`src/rtl/chip8_keypad_pkg.sv`:
```
// Shared constants for the CHIP-8 hex keypad scanner.
// Maps physical matrix position (row, col) to the CHIP-8 key value.
package chip8_keypad_pkg;

    localparam int NUM_ROWS = 4;
    localparam int NUM_COLS = 4;

    typedef logic [3:0] key_t;

    localparam key_t KEYMAP [NUM_ROWS][NUM_COLS] = '{
        '{4'h1, 4'h2, 4'h3, 4'hC},
        '{4'h4, 4'h5, 4'h6, 4'hD},
        '{4'h7, 4'h8, 4'h9, 4'hE},
        '{4'hA, 4'h0, 4'hB, 4'hF}
    };

    function automatic logic [NUM_ROWS-1:0] row_drive(input logic [1:0] r);
        return ~(4'b0001 << r);
    endfunction

endpackage

```
`src/rtl/chip8_sync2.sv`:
```
// Two-flop synchronizer with a synchronous reset value.
// Brings asynchronous inputs into the clk domain.
module chip8_sync2 #(
    parameter int               WIDTH     = 4,
    parameter logic [WIDTH-1:0] RESET_VAL = '1
) (
    input  logic             clk,
    input  logic             reset,
    input  logic [WIDTH-1:0] d,
    output logic [WIDTH-1:0] q
);

    logic [WIDTH-1:0] meta;
    logic [WIDTH-1:0] stable;

    always_ff @(posedge clk) begin
        if (reset) begin
            meta   <= RESET_VAL;
            stable <= RESET_VAL;
        end else begin
            meta   <= d;
            stable <= meta;
        end
    end

    assign q = stable;

endmodule

```
`src/rtl/chip8_keypad_scanner.sv`:
```
// 4x4 keypad matrix scanner with column synchronization and
// whole-matrix debounce; publishes a CHIP-8 indexed key bitmap.
module chip8_keypad_scanner
    import chip8_keypad_pkg::*;
#(
    parameter int SCAN_DIV       = 4,
    parameter int DEBOUNCE_SCANS = 2
) (
    input  logic        clk,
    input  logic        reset,
    input  logic [3:0]  col_in,
    output logic [3:0]  row_out,
    output logic [15:0] keys_raw,
    output logic        scan_done
);

    localparam int DW = $clog2(SCAN_DIV);
    localparam int MW = (DEBOUNCE_SCANS > 1) ? $clog2(DEBOUNCE_SCANS) : 1;
    localparam logic [DW-1:0] DIV_MAX   = DW'(SCAN_DIV - 1);
    localparam logic [MW-1:0] MATCH_MAX = MW'(DEBOUNCE_SCANS - 1);

    logic [3:0]    col_sync;
    logic [DW-1:0] div;
    logic [1:0]    row;
    logic [15:0]   scan_buf;
    logic [15:0]   last_snap;
    logic [MW-1:0] match;

    logic          last_div;
    logic          done;
    logic [15:0]   row_bits;
    logic [15:0]   snap;
    logic [MW-1:0] match_next;

    chip8_sync2 #(
        .WIDTH     (NUM_COLS),
        .RESET_VAL (4'b1111)
    ) u_col_sync (
        .clk   (clk),
        .reset (reset),
        .d     (col_in),
        .q     (col_sync)
    );

    // snap folds the current row's samples into the partial scan
    always_comb begin
        row_bits = '0;
        for (int c = 0; c < NUM_COLS; c++) begin
            if (!col_sync[c]) begin
                row_bits[KEYMAP[row][c]] = 1'b1;
            end
        end
        snap     = scan_buf | row_bits;
        last_div = (div == DIV_MAX);
        done     = last_div && (row == 2'd3);
        if (snap != last_snap) begin
            match_next = '0;
        end else if (match == MATCH_MAX) begin
            match_next = match;
        end else begin
            match_next = match + 1'b1;
        end
    end

    always_ff @(posedge clk) begin
        if (reset) begin
            div       <= '0;
            row       <= '0;
            row_out   <= 4'b1110;
            scan_buf  <= '0;
            last_snap <= '0;
            match     <= '0;
            keys_raw  <= '0;
            scan_done <= 1'b0;
        end else begin
            scan_done <= done;
            div       <= last_div ? '0 : div + 1'b1;
            if (last_div) begin
                row      <= row + 2'd1;
                row_out  <= row_drive(row + 2'd1);
                scan_buf <= (row == 2'd3) ? '0 : snap;
            end
            if (done) begin
                last_snap <= snap;
                match     <= match_next;
                if (match_next == MATCH_MAX) begin
                    keys_raw <= snap;
                end
            end
        end
    end

endmodule

```
`config.mk`:
```
export PLATFORM = asap7
export DESIGN_NAME = chip8_keypad_scanner
export DESIGN_NICKNAME = d
export VERILOG_FILES = /design/src/rtl/chip8_keypad_pkg.sv /design/src/rtl/chip8_sync2.sv /design/src/rtl/chip8_keypad_scanner.sv
export SDC_FILE = /design/constraint.sdc
export NUM_CORES = 1
export LEC_CHECK = 0
export ABC_CLOCK_PERIOD_IN_PS = 610
export BUFFER_PORTS_ARGS = -buffer_cell BUFx4_ASAP7_75t_R
export CAP_MARGIN = 20
export CORE_AREA = 0.5 0.5 9.2 9.4
export CORNER = WC
export CTS_BUF_LIST = BUFx4_ASAP7_75t_R
export CTS_CLUSTER_SIZE = 25
export DETAILED_ROUTE_END_ITERATION = 8
export DIE_AREA = 0 0 9.7 9.9
export PLACE_DENSITY_LB_ADDON = 0.1
export SYNTH_ARGS = -nofsm -noshare
export SYNTH_HDL_FRONTEND = slang
export SYNTH_SLANG_ARGS = --single-unit
```
`constraint.sdc`:
```
# times in ps, capacitances in fF
create_clock -name clk -period 610 [get_ports clk]
set_clock_uncertainty 10 [all_clocks]
set_input_delay 0 -clock clk [delete_from_list [all_inputs] [get_ports clk]]
set_output_delay 0 -clock clk [all_outputs]
set_load 0.5 [all_outputs]
```
==> metrics <==
Tmin final=about 550 ps; Max-Cap Viols=0; Startpoint Class=flop; Clock Sinks=65; Placer Congestion=0.5375; WS Path Type=flop to flop; DR pass1 iterations=4; R2R setup slack=~61 ps; CTS resizes=0; count leader, synth=DFFHQNx1; post-synth top area cell=DFFHQNx1; synth unique cells=28; register area share after synthesis=~42%; pre-CTS WS=between 60 and 70 ps; Synth area leaders=DFFHQNx1, NAND2x1, AOI221x1; Tot GR Track Use=under 10%; Peak Freq=between 1500 and 2000 MHz; number of global-route vias before repair=roughly 2600; Inserted Diodes=0; fraction of layout cells with a size suffix above 1=31.41%; Worst R2R End=keys_raw[1]; static leakage=675.6 nW; I/O Pins=27; via count=2665; GR Overflow Total=0; TritonCTS clock tree=done; worst relative slew slack=23.06%; Worst-Margin Slew=246.2 ps; Peak VDD IR=958.5 uV; Post-Syn Area=about 45 um2; Iteration-0 DRC Markers=26; Die W=9.700 um; port bufs=26; status=finished clean; mean post-synth cell area=approximately 0.14 um2; Crit. End Element=flop; Hold Crit Start=reset; clock latency on the worst-skew pair=~90 ps; worst hold path stage count=4; Final Hold Fails=0; worst endpoint required time=between 600 and 700 ps; Die ar.=96.03 um2; worst min path class=input pin to flop; asr flop ratio synth=0%; initial core utilization=60.29%; post-synth top area share=42.11%; yosys warns=1; max-slew violations=0; Nets=348; WL M2=just under 300 um; drt drc=0; CTS Buf Count=9; Worst Reg-to-Reg Cells=7; HPWL Detailed=484.8 um; hold endpoint=u_col_sync.meta[1]; CTS H-Tree Depth=3; Power Density=3503 nW/um2; CTS root buffer=BUFx4; Layout area overhead=9.881%; largest net degree at the start of global routing=41; wire per inst=approximately 1.7 um; final worst slack=approximately 60 ps; M3 WL=around 330 um; vias per inst=6.484; first-pass GRT wire length=1179 um; Crit Path Max Fanout=16; Antenna Nets Post-Route=0; M4 wire length=46 um; top_reg_cell synth=DFFHQNx1; # setup viols final=0; synthesis-stage register bit count=65; Die Y=9.900 um; cell count after synthesis=320; Clk pin slew, worst setup/hold paths=32 ps; WP data arrival=602 ps; fin crit share=89.95%; Critical R2R Launch=row[1]; Net Count, Synth=between 300 and 400; clock buffer depth=2; Synth top cells by count=DFFHQNx1, INVx1, NAND2x1, BUFx2, AND3x1; RSZ-0062 raised after global routing=no; cell row count=32; core box area=around 75 um2; routed wire length=688 um; Setup TNS Final=0 ps
-- layout make-up --
type                            instances  area (um2)
Inverter                               45       1.983
Tap cell                               64       1.866
Fill cell                             399       25.19
Clock buffer                            9      0.9185
Clock inverter                          7      0.4520
Timing Repair Buffer                   50       4.432
Multi-Input combinational cell        171       20.85
Sequential cell                        65       18.95
-- flip-flops by register name (all words and copies together) (netlist names) --
register / flops
scan_done: 1
keys_raw: 16
row: 2
last_snap: 16
u_col_sync.q: 4
div: 2
row_out: 4
scan_buf: 16
u_col_sync.meta: 4
-- cell families after synthesis --
kind of cell / count (synthesis) / synth area share (%)
AOI/OAI and AO/OA: 63 / 21.25
xor gates and xnor gates: 8 / 2.883
buffers and inverters: 84 / 11.56
DFF: 65 / 42.11
and+or+nand+nor: 100 / 22.19
-- how the worst max path moves through the flow --
stage                     startpoint           to  slack (ps)
after floorplan               row[1]  keys_raw[4]          61
after global placement        row[1]  keys_raw[1]          76
after detailed placement      row[1]  keys_raw[1]          68
after CTS                     row[1]  keys_raw[1]          65
after global routing          row[1]  keys_raw[4]          46
final                         row[1]  keys_raw[1]          61
-- layer usage --
metal  vias to the layer above  global-route usage [%]  part of all wire (%)
M4                          24                   2.735                   6.7
M1                        1107                       -                     -
M5                           0                   3.165                   2.6
M6                           0                       0                     0
M7                           -                       0                     0
M2                        1434                   21.61                    42
M3                         100                   18.50                    48
-- placed cells by master (no fill, tap or decap), drive strengths merged --
cell type / n
DFFHQN: 65
BUF: 59
INV: 52
NAND2: 39
AND3: 19
NOR3: 16
AOI221: 16
OA211: 16
AO21: 11
AO31: 8
OR3: 7
XNOR2: 7
AND2: 6
OR2: 5
NOR2: 4
AO22: 4
AO32: 3
OR4: 3
OAI22: 2
AOI211: 1
AO221: 1
OR5: 1
XOR2: 1
OAI21: 1
-- power by group --
group          leakage, nW  total, mW  switching [mW]  internal (mW)
Combinational          482     0.0126         0.00681        0.00532
Sequential             173      0.102         0.00120          0.100
Clock                 20.9     0.0590          0.0354         0.0236
-- stage by stage --
| step | total power [mW] | util (%) | std cells | hold WS, ps | cell area [um2] |
|---|---|---|---|---|---|
| 6_report | 0.1733 | 66.25 | 411 | 8.385 | 49.46 |
| 2_1_floorplan | 0.1151 | - | 320 | 6.362 | 45.01 |
| 4_1_cts | 0.1738 | 66.25 | 411 | 5.720 | 49.46 |
| 5_1_grt | 0.1772 | 66.25 | 411 | 3.733 | 49.46 |
| 3_3_place_gp | 0.1168 | 63.05 | 381 | 43.27 | 47.06 |
| 3_5_place_dp | 0.1169 | 63.05 | 381 | 43.57 | 47.06 |
-- worst max-delay path: stages, from the launching register on --
cell and delay, ps:
DFFHQNx1 118, AND2x2 65, AO21x1 59, AO32x1 58, OR4x1 68, OR4x1 59
BUFx3 53, AOI221x1 32
-- repair_timing --
action                                  in CTS  in global routing
endpoints found under the setup margin       0                  0
hold buffers                                14                  0
hold endpoints to repair                    24                  0
setup buffers                                0                  0
No activity file was read; power rests on OpenSTA's default activity.
